File: config.mk
export PLATFORM = asap7
export DESIGN_NAME = tern_sched
export DESIGN_NICKNAME = d
export VERILOG_FILES = /design/src/rtl/tern_pkg.sv /design/src/rtl/tern_rr_arb.sv /design/src/rtl/tern_sched.sv
export SDC_FILE = /design/constraint.sdc
export NUM_CORES = 1
export LEC_CHECK = 0
export BUFFER_PORTS_ARGS = -buffer_cell BUFx2_ASAP7_75t_R
export CAP_MARGIN = 20
export CORE_MARGIN = 2.5
export CORE_UTILIZATION = 35
export CORNER = BC
export CTS_CLUSTER_SIZE = 30
export DETAILED_ROUTE_END_ITERATION = 10
export PLACE_DENSITY = 0.66
export SETUP_SLACK_MARGIN = 2.0
export SYNTH_ARGS = -nofsm -noshare
export SYNTH_HDL_FRONTEND = slang
export SYNTH_SLANG_ARGS = --single-unit
File: constraint.sdc
# times in ps, capacitances in fF
create_clock -name clk -period 260 [get_ports clk]
set_input_delay 0 -clock clk [delete_from_list [all_inputs] [get_ports clk]]
set_output_delay 0 -clock clk [all_outputs]
set_load 2 [all_outputs]
File: src/rtl/tern_pkg.sv
// Shared definitions for the tern_sched engine scheduler: data widths,
// command opcode nibbles, the requester op encoding and the FSM states.
package tern_pkg;

    localparam int IN_W  = 16;
    localparam int CFG_W = 7;
    localparam int CNT_W = 4;

    localparam logic [3:0] NIB_LOAD = 4'hA;
    localparam logic [3:0] NIB_MULT = 4'hF;
    localparam logic [3:0] NIB_OUT  = 4'hB;

    typedef enum logic [1:0] {
        OP_LOAD = 2'd0,
        OP_MULT = 2'd1,
        OP_OUT  = 2'd2,
        OP_RSVD = 2'd3
    } op_e;

    typedef enum logic [2:0] {
        ST_IDLE   = 3'd0,
        ST_ISSUE  = 3'd1,
        ST_STREAM = 3'd2,
        ST_DRAIN  = 3'd3,
        ST_WAIT   = 3'd4
    } state_e;

    // Command word placed on the engine bus in the ISSUE cycle.
    // A reserved opcode never reaches the engine, so it maps to zero.
    function automatic logic [IN_W-1:0] cmd_word(input op_e op,
                                                 input logic [CFG_W-1:0] cfg,
                                                 input logic [CNT_W-1:0] cnt);
        logic [IN_W-1:0] w;
        case (op)
            OP_LOAD: w = {NIB_LOAD, cfg, 1'b0, cnt};
            OP_MULT: w = {NIB_MULT, 8'h00, cnt};
            OP_OUT:  w = {NIB_OUT, 12'h000};
            default: w = '0;
        endcase
        return w;
    endfunction

endpackage

File: src/rtl/tern_rr_arb.sv
// Two-way round-robin arbiter. The pointer names the requester that wins a
// tie; it moves to the other requester whenever a grant is accepted.
module tern_rr_arb (
    input  logic       clk,
    input  logic       rst_n,
    input  logic [1:0] i_req,
    input  logic       i_accept,
    output logic [1:0] o_gnt
);

    logic r_ptr;

    // One-hot grant: a lone request wins outright, a tie goes to the pointer.
    always_comb begin
        o_gnt = i_req;
        if (i_req == 2'b11) begin
            o_gnt = r_ptr ? 2'b10 : 2'b01;
        end
    end

    // Favour the requester that was not just served.
    always_ff @(posedge clk or negedge rst_n) begin
        if (!rst_n) begin
            r_ptr <= 1'b0;
        end else if (i_accept) begin
            r_ptr <= o_gnt[0];
        end
    end

endmodule

File: src/rtl/tern_sched.sv
// tern_sched: arbitrates two requesters onto a single non-stallable engine.
// Each accepted command is issued as one command word, optionally followed
// by a payload stream, a pipeline drain, or a wait for engine completion.
// Every output is a register loaded with the value belonging to the state
// being entered, so outputs line up with the state they describe.
module tern_sched
    import tern_pkg::*;
#(
    parameter int DRAIN   = 3,
    parameter int TIMEOUT = 255
) (
    input  logic                clk,
    input  logic                rst_n,
    input  logic [1:0]          req_valid,
    input  logic [3:0]          req_op,
    input  logic [2*CFG_W-1:0]  req_cfg,
    input  logic [2*CNT_W-1:0]  req_cnt,
    output logic [1:0]          req_ready,
    input  logic [1:0]          dat_valid,
    input  logic [2*IN_W-1:0]   dat_word,
    output logic [1:0]          dat_ready,
    output logic [IN_W-1:0]     eng_word,
    input  logic                eng_done,
    output logic                grant,
    output logic                busy,
    output logic                err
);

    localparam logic [7:0] DRAIN_LAST = 8'(DRAIN - 1);
    localparam logic [7:0] WD_LAST    = 8'(TIMEOUT - 1);

    state_e           r_state;
    state_e           w_next;
    op_e              r_op;
    logic [CNT_W-1:0] r_cnt;
    logic [CNT_W-1:0] r_beat;
    logic [7:0]       r_tick;
    logic             r_grant;
    logic             r_busy;
    logic             r_err;
    logic [IN_W-1:0]  r_eng_word;
    logic [1:0]       r_req_ready;
    logic [1:0]       r_dat_ready;

    logic [1:0]       w_gnt_oh;
    logic             w_accept;
    logic             w_sel;
    op_e              w_sel_op;
    logic [CFG_W-1:0] w_sel_cfg;
    logic [CNT_W-1:0] w_sel_cnt;
    logic             w_cur_vld;
    logic [IN_W-1:0]  w_cur_word;
    logic             w_wd_expired;
    logic             w_set_err;
    logic [IN_W-1:0]  w_eng_word;
    logic [1:0]       w_dat_ready;

    tern_rr_arb u_arb (
        .clk      (clk),
        .rst_n    (rst_n),
        .i_req    (req_valid),
        .i_accept (w_accept),
        .o_gnt    (w_gnt_oh)
    );

    // Pick out the arbitration winner's command and the owner's payload lane.
    always_comb begin
        w_sel      = w_gnt_oh[1];
        w_sel_op   = op_e'(w_sel ? req_op[3:2] : req_op[1:0]);
        w_sel_cfg  = w_sel ? req_cfg[2*CFG_W-1:CFG_W] : req_cfg[CFG_W-1:0];
        w_sel_cnt  = w_sel ? req_cnt[2*CNT_W-1:CNT_W] : req_cnt[CNT_W-1:0];
        w_cur_vld  = r_grant ? dat_valid[1] : dat_valid[0];
        w_cur_word = r_grant ? dat_word[2*IN_W-1:IN_W] : dat_word[IN_W-1:0];
    end

    // Next state plus the output values that belong to that next state.
    always_comb begin
        w_next       = r_state;
        w_accept     = 1'b0;
        w_set_err    = 1'b0;
        w_eng_word   = '0;
        w_dat_ready  = 2'b00;
        w_wd_expired = (r_tick == WD_LAST);

        case (r_state)
            ST_IDLE: begin
                if (|req_valid) begin
                    w_accept = 1'b1;
                    w_next   = ST_ISSUE;
                end
            end
            ST_ISSUE: begin
                case (r_op)
                    OP_LOAD, OP_MULT: w_next = ST_STREAM;
                    OP_OUT:           w_next = ST_WAIT;
                    default: begin
                        w_next    = ST_IDLE;
                        w_set_err = 1'b1;
                    end
                endcase
            end
            ST_STREAM: begin
                if (r_op == OP_MULT) begin
                    if (r_beat == r_cnt) begin
                        w_next = (DRAIN == 0) ? ST_IDLE : ST_DRAIN;
                    end
                end else if (eng_done) begin
                    w_next = ST_IDLE;
                end else if (w_wd_expired) begin
                    w_next    = ST_IDLE;
                    w_set_err = 1'b1;
                end
            end
            ST_DRAIN: begin
                if (r_tick == DRAIN_LAST) begin
                    w_next = ST_IDLE;
                end
            end
            ST_WAIT: begin
                if (eng_done) begin
                    w_next = ST_IDLE;
                end else if (w_wd_expired) begin
                    w_next    = ST_IDLE;
                    w_set_err = 1'b1;
                end
            end
            default: w_next = ST_IDLE;
        endcase

        // The engine cannot stall: a missing beat still goes out, as zero.
        if (w_next == ST_ISSUE) begin
            w_eng_word = cmd_word(w_sel_op, w_sel_cfg, w_sel_cnt);
        end else if (w_next == ST_STREAM) begin
            w_eng_word           = w_cur_vld ? w_cur_word : '0;
            w_dat_ready[r_grant] = w_cur_vld;
            if (!w_cur_vld) begin
                w_set_err = 1'b1;
            end
        end
    end

    // State, latched command context, beat counter and watchdog.
    always_ff @(posedge clk or negedge rst_n) begin
        if (!rst_n) begin
            r_state <= ST_IDLE;
            r_op    <= OP_LOAD;
            r_cnt   <= '0;
            r_grant <= 1'b0;
            r_beat  <= '0;
            r_tick  <= '0;
        end else begin
            r_state <= w_next;
            if (w_accept) begin
                r_op    <= w_sel_op;
                r_cnt   <= w_sel_cnt;
                r_grant <= w_sel;
            end
            if (r_state != ST_STREAM) begin
                r_beat <= '0;
            end else begin
                r_beat <= r_beat + 1'b1;
            end
            if (w_next != r_state) begin
                r_tick <= '0;
            end else if (r_tick != 8'hFF) begin
                r_tick <= r_tick + 1'b1;
            end
        end
    end

    // Registered outputs; err is sticky until reset.
    always_ff @(posedge clk or negedge rst_n) begin
        if (!rst_n) begin
            r_busy      <= 1'b0;
            r_err       <= 1'b0;
            r_eng_word  <= '0;
            r_req_ready <= 2'b00;
            r_dat_ready <= 2'b00;
        end else begin
            r_busy      <= (w_next != ST_IDLE);
            r_eng_word  <= w_eng_word;
            r_req_ready <= w_accept ? w_gnt_oh : 2'b00;
            r_dat_ready <= w_dat_ready;
            if (w_set_err) begin
                r_err <= 1'b1;
            end
        end
    end

    assign eng_word  = r_eng_word;
    assign req_ready = r_req_ready;
    assign dat_ready = r_dat_ready;
    assign grant     = r_grant;
    assign busy      = r_busy;
    assign err       = r_err;

endmodule
==> qor.yml, run 1 <==
fmax_mhz: 3920
count_of_h_tree_levels_built_during_cts: 2
finClkSkew_ps: 3.25
cpMostUsedCell: "AO32x1_ASAP7_75t_R"
fp.coreArea_um2: 109
die_h_um: 15.7
worstSetupEndpointType: "register"
cp_cell_sequence: "OR4x1 -> OR5x1 -> AO32x1 -> AO21x2 -> AO32x1 -> BUFx2"
run_status: "completed"
drt-vias-per-instance: 6.18
placementRows: 38
compound_gate_portion_of_the_synthesized_area_pct: 21.9
gr-usage-m4_pct: 2.80
cts_tree: "done"
timing_worst_slew_pin_value_ps: 109
fin_hold_ws_ps: 4.78
main_combinational_cell_family_by_area_after_synthesis: "simple AND/OR/NAND/NOR gates"
synthDominantCellAreaShare_pct: 42.9
crit_required_ps: 299
period_share_pct: 98.0
critPathBufInv: 1
grt_setup_unrepaired: "no"
synthCells: 292
timing.final.max_slew_violations: 0
ctsLongestPathBuffers: 2
syn-mean-instance-area_um2: 0.136
number_of_global_route_vias_before_repair: 3409
grt_busiest_layer: "M3"
clkTransAtPathRegs_ps: 27
area.growth.synth_to_final_pct: 38.0
grt_max_degree: 30
post_synth_main_area_contributors: "DFFASRHQNx1_ASAP7_75t_R, AO21x1_ASAP7_75t_R, AND2x2_ASAP7_75t_R"
grt.m2_usage_pct: 9.28
seq_total_area_yosys_pct: 42.9
yosys.area.top_type: "DFFASRHQNx1_ASAP7_75t_R"
grt.m3_usage_pct: 10.1
worstHoldPathType: "input pin to async pin"
yosys_warnings: 1
setup-tns-final_ps: 0
report.final.hold_viol_count: 0
floorplan.io_pins: 88
drive_above_1_share_pct: 47.9
synth.cell_area_um2: 39.8
grt_pass1_wl_um: 1650
power.density_cell_area_nw_per_um2: 23300
critPathMaxStageDelay_ps: 57
static-leakage-power_nw: 27.5
post_synth_fa_ha_maj_area_fraction_pct: 0
max_cap_viol_count: 0
detailedPlacementHpwl_um: 818
critical-path-top-delay-family: "compound AO/OA/AOI/OAI gates"
grtUsageTotal_pct: 5.16
dieWidth_um: 15.7
start_util_pct: 36.6
critical_path_peak_fanout: 21
worstPathArrival_ps: 294
grt.overflow.total: 0
diodes: 0
drcViolationCount: 0
simple_gate_share_of_the_synthesized_area_pct: 24.0
io_buffer_count: 87
ant_nets: 0
clock_sink_count: 45
cts_repair_resize_count: 0
via_count: 3494
cts-buffers-inserted: 5
synthXorXnorAreaFrac_pct: 3.23
worstSetupStartpointType: "register"
clockRootBuffer: "BUFx2_ASAP7_75t_R"
first_iter_violations: 140
cp_slowest_cell: "DFFASRHQNx1_ASAP7_75t_R"
synth_cell_type_count: 29
design.final.nets: 553
worstSkewPairLatency_ps: 40
synthesis_stage_register_bit_count: 45
relSlewSlack_pct: 66.0
drt_pass1_iterations: 3
gp_routability_congestion: 0.546
die_area_um2: 245
drt-total-wl_um: 1060
power.ir.vdd_worst_mv: 10.3
timing.final.crit_period_ps: 255
wire_per_inst_um: 1.88
crit_type: "register to register"
setup_viols_final: 0
path summary, 6_finish.rpt:
check                                             start                       to  slack, ps  depth (start not counted)
worst max-delay path              r_tick[5]$_DFFE_PN0P_    eng_word[6]$_DFF_PN0_          5                          6
worst min-delay path                              rst_n   eng_word[10]$_DFF_PN0_          5                          4
worst max register to register    r_tick[5]$_DFFE_PN0P_    eng_word[6]$_DFF_PN0_          5                          6
worst min register to register  u_arb.r_ptr$_DFFE_PN0P_  u_arb.r_ptr$_DFFE_PN0P_         41                          1
max in group asynchronous                         rst_n    r_tick[3]$_DFFE_PN0P_        194                          5
min in group clk                              req_op[0]   eng_word[14]$_DFF_PN0_          5                          4
metrics by stage:
step	util (%)	instance area (µm²)	total power [mW]	std cells	setup WS, ps
after floorplan	-	41.7	1.01	336	37.7
after global placement	45.6	49.5	1.11	491	30.2
after detailed placement	45.6	49.5	1.11	491	27.2
after CTS	50.5	54.8	1.28	564	10.9
after global routing	50.5	54.9	1.33	565	2.24
final	50.5	54.9	1.28	565	5.10
synth_stat cells:
cell / count
DFFASRHQNx1_ASAP7_75t_R: 45
AO21x1_ASAP7_75t_R: 39
AND2x2_ASAP7_75t_R: 37
INVx1_ASAP7_75t_R: 34
AND3x1_ASAP7_75t_R: 27
AO32x1_ASAP7_75t_R: 15
BUFx2_ASAP7_75t_R: 15
NAND2x1_ASAP7_75t_R: 13
OA21x2_ASAP7_75t_R: 9
AND4x1_ASAP7_75t_R: 8
AOI21x1_ASAP7_75t_R: 5
OAI21x1_ASAP7_75t_R: 5
OR3x1_ASAP7_75t_R: 5
XNOR2x2_ASAP7_75t_R: 5
OA211x2_ASAP7_75t_R: 4
AND5x1_ASAP7_75t_R: 3
AO31x2_ASAP7_75t_R: 3
NOR2x1_ASAP7_75t_R: 3
OR4x1_ASAP7_75t_R: 3
XOR2x2_ASAP7_75t_R: 3
BUFx6f_ASAP7_75t_R: 2
OR5x1_ASAP7_75t_R: 2
AO21x2_ASAP7_75t_R: 1
AOI211x1_ASAP7_75t_R: 1
BUFx12f_ASAP7_75t_R: 1
NAND3x1_ASAP7_75t_R: 1
NOR3x1_ASAP7_75t_R: 1
OR2x2_ASAP7_75t_R: 1
TIEHIx1_ASAP7_75t_R: 1
layout make-up:
| class | instances | area (µm²) |
|---|---|---|
| clock buffer | 8 | 0.583 |
| fill | 556 | 53.7 |
| inverter | 34 | 1.49 |
| multi-input combinational | 194 | 19.5 |
| sequential | 45 | 17.1 |
| tap | 76 | 2.22 |
| tie | 45 | 1.97 |
| timing repair buffer | 163 | 12.0 |
worst register-to-register path, stage by stage, from the launching register on:
cell and delay, ps:
DFFASRHQNx1_ASAP7_75t_R 57, OR4x1_ASAP7_75t_R 38, OR5x1_ASAP7_75t_R 43, AO32x1_ASAP7_75t_R 27, AO21x2_ASAP7_75t_R 37, AO32x1_ASAP7_75t_R 38
BUFx2_ASAP7_75t_R 14
power breakdown:
group	switching, mW	total [mW]	internal, mW
Combinational	0.382	0.769	0.386
Sequential	0.0645	0.392	0.328
Clock	0.0794	0.120	0.0407
Total	0.526	1.28	0.755
cells by family (layout without fill, tap and decap cells):
kind of cell           count (synthesis)  count (layout)
other                                  1              45
XOR/XNOR                               8               8
AND/OR/NAND/NOR                      104             104
buffers and inverters                 52             205
flip-flops                            45              45
AO/OA/AOI/OAI                         82              82
registers in the layout (all words and copies together) (netlist names), 2 cells and up:
| register | count |
|---|---|
| dat_ready | 2 |
| eng_word | 16 |
| r_beat | 4 |
| r_cnt | 4 |
| r_op | 2 |
| r_state | 3 |
| r_tick | 8 |
| req_ready | 2 |
cell usage in the layout, fill, tap and decap left out, drive strengths merged:
| master | instances |
|---|---|
| NOR3 | 1 |
| XNOR2 | 5 |
| AO31 | 3 |
| AND2 | 37 |
| AOI21 | 5 |
| NOR2 | 3 |
| AND4 | 8 |
| XOR2 | 3 |
| NAND3 | 1 |
| BUF | 171 |
| TIEHI | 45 |
| INV | 34 |
| OA21 | 9 |
| DFFASRHQN | 45 |
| OR5 | 2 |
| OR2 | 1 |
| OA211 | 4 |
| OR3 | 5 |
| AOI211 | 1 |
| OAI21 | 5 |
| AO32 | 15 |
| NAND2 | 13 |
| AO21 | 40 |
| AND5 | 3 |
| OR4 | 3 |
| AND3 | 27 |
metal layers:
metal | up-vias | wire (µm)
M1 | 1360 | -
M2 | 1849 | 330
M3 | 212 | 503
M4 | 69 | 124
M5 | 2 | 106
M6 | 2 | 0
M7 | - | 0
what timing repair did:
item                                   4_1_cts  5_1_grt
setup endpoints to repair                    0        0
endpoints found under the hold margin       71        1
hold buffers                                65        1
setup buffers                                0        0
No activity file was read; power rests on OpenSTA's default activity.
==> inputs of run 2 (changes only) <==
--- a/config.mk
+++ b/config.mk
@@ -11,4 +11,5 @@
 export CORE_UTILIZATION = 35
 export CORNER = BC
+export CTS_CLUSTER_DIAMETER = 40
 export CTS_CLUSTER_SIZE = 30
 export DETAILED_ROUTE_END_ITERATION = 10
==> constraint.sdc (replaced) <==
# times in ps, capacitances in fF
create_clock -name clk -period 260 [get_ports clk]
set_input_delay 26 -clock clk [delete_from_list [all_inputs] [get_ports clk]]
set_output_delay 26 -clock clk [all_outputs]
set_load 2 [all_outputs]
==> run 2 against run 1 <==
Against the previous run:
- sequential cell count did not move
- non-clock buffer count shrank 65
- maximum frequency up 5.7%
- clock-buffer cell count unchanged
- first-iteration DRC count decreased by 3.6%
- power shrank 4.8%
- critical endpoint is now eng_word[0]$_DFF_PN0_
- hold slack improved by 0.80 ps
- die area did not move
- sequential share of layout area increased by 2.9 points
- wire length fell by 6.6%
- via count shrank 9.2%
- clock power hardly changed
==> qor.yml, run 2 (synthesis gave the netlist of run 1 again) <==
count_of_h_tree_levels_built_during_cts: 2
crit_type: "register to register"
timing.final.crit_period_ps: 241
worstReg2RegEnd: "eng_word[0]$_DFF_PN0_"
grt_max_degree: 46
fin_ws_ps: 18.7
timing.final.max_slew_violations: 0
clockRootBuffer: "BUFx2_ASAP7_75t_R"
layout.area.seq_um2: 17.1
critical_path_peak_fanout: 21
timing.critical_path.from: "r_tick[5]$_DFFE_PN0P_"
power.density_cell_area_nw_per_um2: 24300
worstSkewPairLatency_ps: 40
ctsLongestPathBuffers: 2
area.growth.synth_to_final_pct: 26.1
via_count: 3174
ant_nets: 0
most-common-layout-cells: "BUFx2_ASAP7_75t_R, DFFASRHQNx1_ASAP7_75t_R, TIEHIx1_ASAP7_75t_R"
run_status: "completed"
worstPathArrival_ps: 278
worstRegToRegCells: 5
floorplan.io_pins: 88
die_area_um2: 245
fillerInstances: 571
finClkSkew_ps: 3.35
io_buffer_count: 87
report.final.hold_viol_count: 0
grt_setup_unrepaired: "no"
layout.cells.most_common: "BUFx2_ASAP7_75t_R"
drive_above_1_share_pct: 39.9
gp_routability_congestion: 0.546
power.ir.vdd_worst_mv: 10.2
grt_pass1_wl_um: 1540
design.final.nets: 488
diodes: 0
max_cap_viol_count: 0
period_share_pct: 92.8
postCtsSetupRepairBufs: 0
setup_viols_final: 0
timing.rr.start: "r_tick[5]$_DFFE_PN0P_"
timing_worst_slew_pin_value_ps: 157
multiInputGateArea_um2: 19.5
detailedPlacementHpwl_um: 818
worstSetupStartpointType: "register"
relSlewSlack_pct: 50.9
cts-buffers-inserted: 5
finalInstanceArea_um2: 50.1
placementRows: 38
first_iter_violations: 135
largest_reg_flops: 16
drcViolationCount: 0
postPlaceCellArea_um2: 49.5
number_of_global_route_vias_before_repair: 3075
setup-tns-final_ps: 0
clkTransAtPathRegs_ps: 27
post-route-util_pct: 46.2
place_ws_ps: 27.2
grt.overflow.total: 0
start_util_pct: 36.6
drt-total-wl_um: 994
fp.coreArea_um2: 109
worstSetupEndpointType: "register"
crit_required_ps: 297
cts_repair_resize_count: 0
worstHoldPathType: "input pin to async pin"
die_h_um: 15.7
dieWidth_um: 15.7
grtUsageTotal_pct: 4.85
worstSetupEndpoint: "eng_word[0]$_DFF_PN0_"
fmax_mhz: 4140
wire_per_inst_um: 1.99
cts_tree: "done"
drt-vias-per-instance: 6.35
static-leakage-power_nw: 24.5
clock_sink_count: 45
setup.reg_to_reg.worst_slack_ps: 19
drt_pass1_iterations: 3
## run 2: routing by layer
metal  vias to the layer above  GRT usage [%]  routed length, µm
M7                           -              0                  0
M6                           2              0                  0
M5                           2           2.96                105
M4                          73           3.05                132
M3                         192           9.09                443
M2                        1675           8.87                312
M1                        1230              -                  -
## run 2: through the flow
stage / hold WS [ps] / cells / power [mW]
after CTS: 7.31 / 500 / 1.23
after global placement: 39.6 / 491 / 1.11
after floorplan: 9.10 / 336 / 1.01
after detailed placement: 40.6 / 491 / 1.11
after global routing: 5.51 / 500 / 1.27
final: 5.58 / 500 / 1.22
## run 2: worst min path at each step
stage | startpoint | to | slack [ps] | cells after the start
after floorplan | rst_n | busy$_DFF_PN0_ | 9 | 0
after detailed placement | u_arb.r_ptr$_DFFE_PN0P_ | u_arb.r_ptr$_DFFE_PN0P_ | 41 | 1
after global placement | u_arb.r_ptr$_DFFE_PN0P_ | u_arb.r_ptr$_DFFE_PN0P_ | 40 | 1
after CTS | eng_done | r_state[2]$_DFF_PN0_ | 7 | 3
after global routing | req_cfg[0] | eng_word[5]$_DFF_PN0_ | 6 | 3
final | rst_n | eng_word[4]$_DFF_PN0_ | 6 | 1
## run 2: cell type report
class / instances / area share [%]
clock buffers: 8 / 1.16
inverters: 34 / 2.97
multi-input cells: 194 / 38.9
flip-flops and latches: 45 / 34.0
well taps: 76 / 4.42
tie cells: 45 / 3.93
repair buffers: 98 / 14.5
## run 2: critical path, cell delays in order, from the launching register on
cell                     delay [ps]
DFFASRHQNx1_ASAP7_75t_R          57
OR4x1_ASAP7_75t_R                38
OR5x1_ASAP7_75t_R                43
AO32x1_ASAP7_75t_R               27
AO21x2_ASAP7_75t_R               37
AO32x1_ASAP7_75t_R               28
## run 2: timing repair
| item | in CTS | in global routing |
|---|---|---|
| hold buffers | 1 | 0 |
| endpoints found under the setup margin | 0 | 0 |
| hold endpoints to repair | 1 | 0 |
## run 2: power by group
part	switching [mW]	internal, mW	leakage [nW]
registers	0.0644	0.328	4.85
clock network	0.0791	0.0407	0.348
logic	0.365	0.343	19.4
total	0.508	0.712	24.5
==> inputs of run 3 (changes only) <==
Settings changed: SETUP_SLACK_MARGIN 2.0 to 50.0.
Clock period 260 ps to 222 ps, I/O delays scaled along.
==> run 3 against run 2 <==
Against the previous run:
- critical path depth up 1
- non-clock buffer count up 29
- clock-buffer cell count fell by 1
- maximum frequency grew 22%
- critical endpoint is now eng_word[11]$_DFF_PN0_
- clock power rose by 24%
- power rose by 30%
- clock skew is essentially flat
- hold slack worse by 1.8 ps
==> qor.yml, run 3 (synthesis gave the netlist of run 1 again) <==
run_status: "completed"
wl_m2_um: 343
worstPathArrival_ps: 234
finalInstanceArea_um2: 53.7
clkTransAtPathRegs_ps: 28
power.ir.vdd_worst_mv: 10.5
worstSkewPairLatency_ps: 40
layout.cells.most_common: "BUFx2_ASAP7_75t_R"
worstHoldPathType: "input pin to register"
drcViolationCount: 0
finClkSkew_ps: 3.31
place_ws_ps: 12.0
fin_ws_ps: 24.7
detailroute.wirelength.m3_um: 527
design.final.nets: 522
dieWidth_um: 15.7
wire_length_on_m4_um: 150
timing.final.crit_period_ps: 197
timing.rr.start: "r_tick[7]$_DFFE_PN0P_"
static-leakage-power_nw: 29.7
cts_tree: "done"
start_util_pct: 36.6
crit_required_ps: 259
grt.overflow.total: 0
clockRootBuffer: "BUFx2_ASAP7_75t_R"
crit_type: "register to register"
gp_routability_congestion: 0.550
die_h_um: 15.7
first_iter_violations: 84
worstSetupEndpoint: "eng_word[11]$_DFF_PN0_"
drive_above_1_share_pct: 44.6
critical_path_peak_fanout: 6
grt_max_degree: 46
fp.coreArea_um2: 109
ctsLongestPathBuffers: 2
diodes: 0
max_cap_viol_count: 0
detailedPlacementHpwl_um: 851
wire_per_inst_um: 2.09
io_buffer_count: 87
grt_setup_unrepaired: "yes"
timing.critical_path.from: "r_tick[7]$_DFFE_PN0P_"
largest_reg_flops: 16
fmax_mhz: 5070
floorplan.io_pins: 88
count_of_h_tree_levels_built_during_cts: 2
drt-total-wl_um: 1110
number_of_global_route_vias_before_repair: 3250
relSlewSlack_pct: 55.3
worstRegToRegCells: 6
worstSetupStartpointType: "register"
most-common-layout-cells: "BUFx2_ASAP7_75t_R, DFFASRHQNx1_ASAP7_75t_R, TIEHIx1_ASAP7_75t_R"
timing_worst_slew_pin_value_ps: 143
drt_pass1_iterations: 4
setup.reg_to_reg.worst_slack_ps: 25
postPlaceCellArea_um2: 50.2
worstReg2RegEnd: "eng_word[11]$_DFF_PN0_"
via_count: 3432
cts-buffers-inserted: 5
drt-vias-per-instance: 6.44
grtUsageTotal_pct: 5.35
power_mw: 1.59
setup-tns-final_ps: 0
fillerInstances: 593
power.density_cell_area_nw_per_um2: 29500
report.final.hold_viol_count: 0
setup_viols_final: 0
die_area_um2: 245
ant_nets: 0
timing.final.max_slew_violations: 0
placementRows: 38
grt_pass1_wl_um: 1680
period_share_pct: 88.9
area.growth.synth_to_final_pct: 35.1
clock_sink_count: 45
worstSetupEndpointType: "register"
-- run 3: changes by cell type in the layout (fill, tap and decap cells not counted), sizes merged --
cell	change
AO21	+3
BUF	+28
AND2	+2
-- run 3: final cells by class --
| cell class | instances | area [µm²] | share of cell area [%] |
|---|---|---|---|
| clock buffer | 7 | 0.612 | 1.14 |
| inverter | 34 | 1.49 | 2.77 |
| multi-input combinational | 199 | 20.2 | 37.6 |
| sequential | 45 | 17.1 | 31.8 |
| tap | 76 | 2.22 | 4.12 |
| tie | 45 | 1.97 | 3.66 |
| timing repair buffer | 127 | 10.2 | 18.9 |
-- run 3: through the flow --
stage          instances  hold slack, ps  utilization, %
2_1_floorplan        336            5.30               -
3_3_place_gp         499            38.9            46.2
3_5_place_dp         499            39.2            46.2
5_1_grt              533            1.58            49.5
4_1_cts              527            3.52            48.8
6_report             533            3.80            49.5
-- run 3: critical path, cell delays in order (launching register included) --
cell,delay [ps]
DFFASRHQNx1_ASAP7_75t_R,46
BUFx3_ASAP7_75t_R,16
NAND2x1_ASAP7_75t_R,6
OR5x1_ASAP7_75t_R,39
AO32x2_ASAP7_75t_R,36
AO21x2_ASAP7_75t_R,27
AO32x1_ASAP7_75t_R,23
-- run 3: repair_timing --
action	CTS	global route
setup buffers	15	6
hold endpoints to repair	1	0
setup endpoints to repair	37	36
pin swaps	9	7
hold buffers	1	0
cloned	5	0
gates resized for setup	11	5
-- run 3: how the worst min path moves through the flow --
stage                       from                endpoint  cells past startpoint
detailed placement  dat_valid[1]  dat_ready[1]$_DFF_PN0_                      2
global route          req_cfg[4]   eng_word[9]$_DFF_PN0_                      3
floorplan                  rst_n          busy$_DFF_PN0_                      0
CTS                   req_cfg[4]   eng_word[9]$_DFF_PN0_                      3
finish                req_cfg[0]   eng_word[5]$_DFF_PN0_                      3
global placement    dat_valid[1]  dat_ready[1]$_DFF_PN0_                      2
-- run 3: metal layers --
layer	vias to the layer above	global-route usage [%]	share of wire, %
M2	1804	9.93	31
M7	-	0	0
M4	71	3.00	13
M1	1305	-	-
M6	0	0	0
M5	0	2.59	8.3
M3	252	10.7	47
-- run 3: where the power goes --
part | total [mW] | internal (mW) | switching (mW)
clock | 0.149 | 0.0566 | 0.0927
sequential | 0.445 | 0.384 | 0.0615
combinational | 0.991 | 0.499 | 0.491
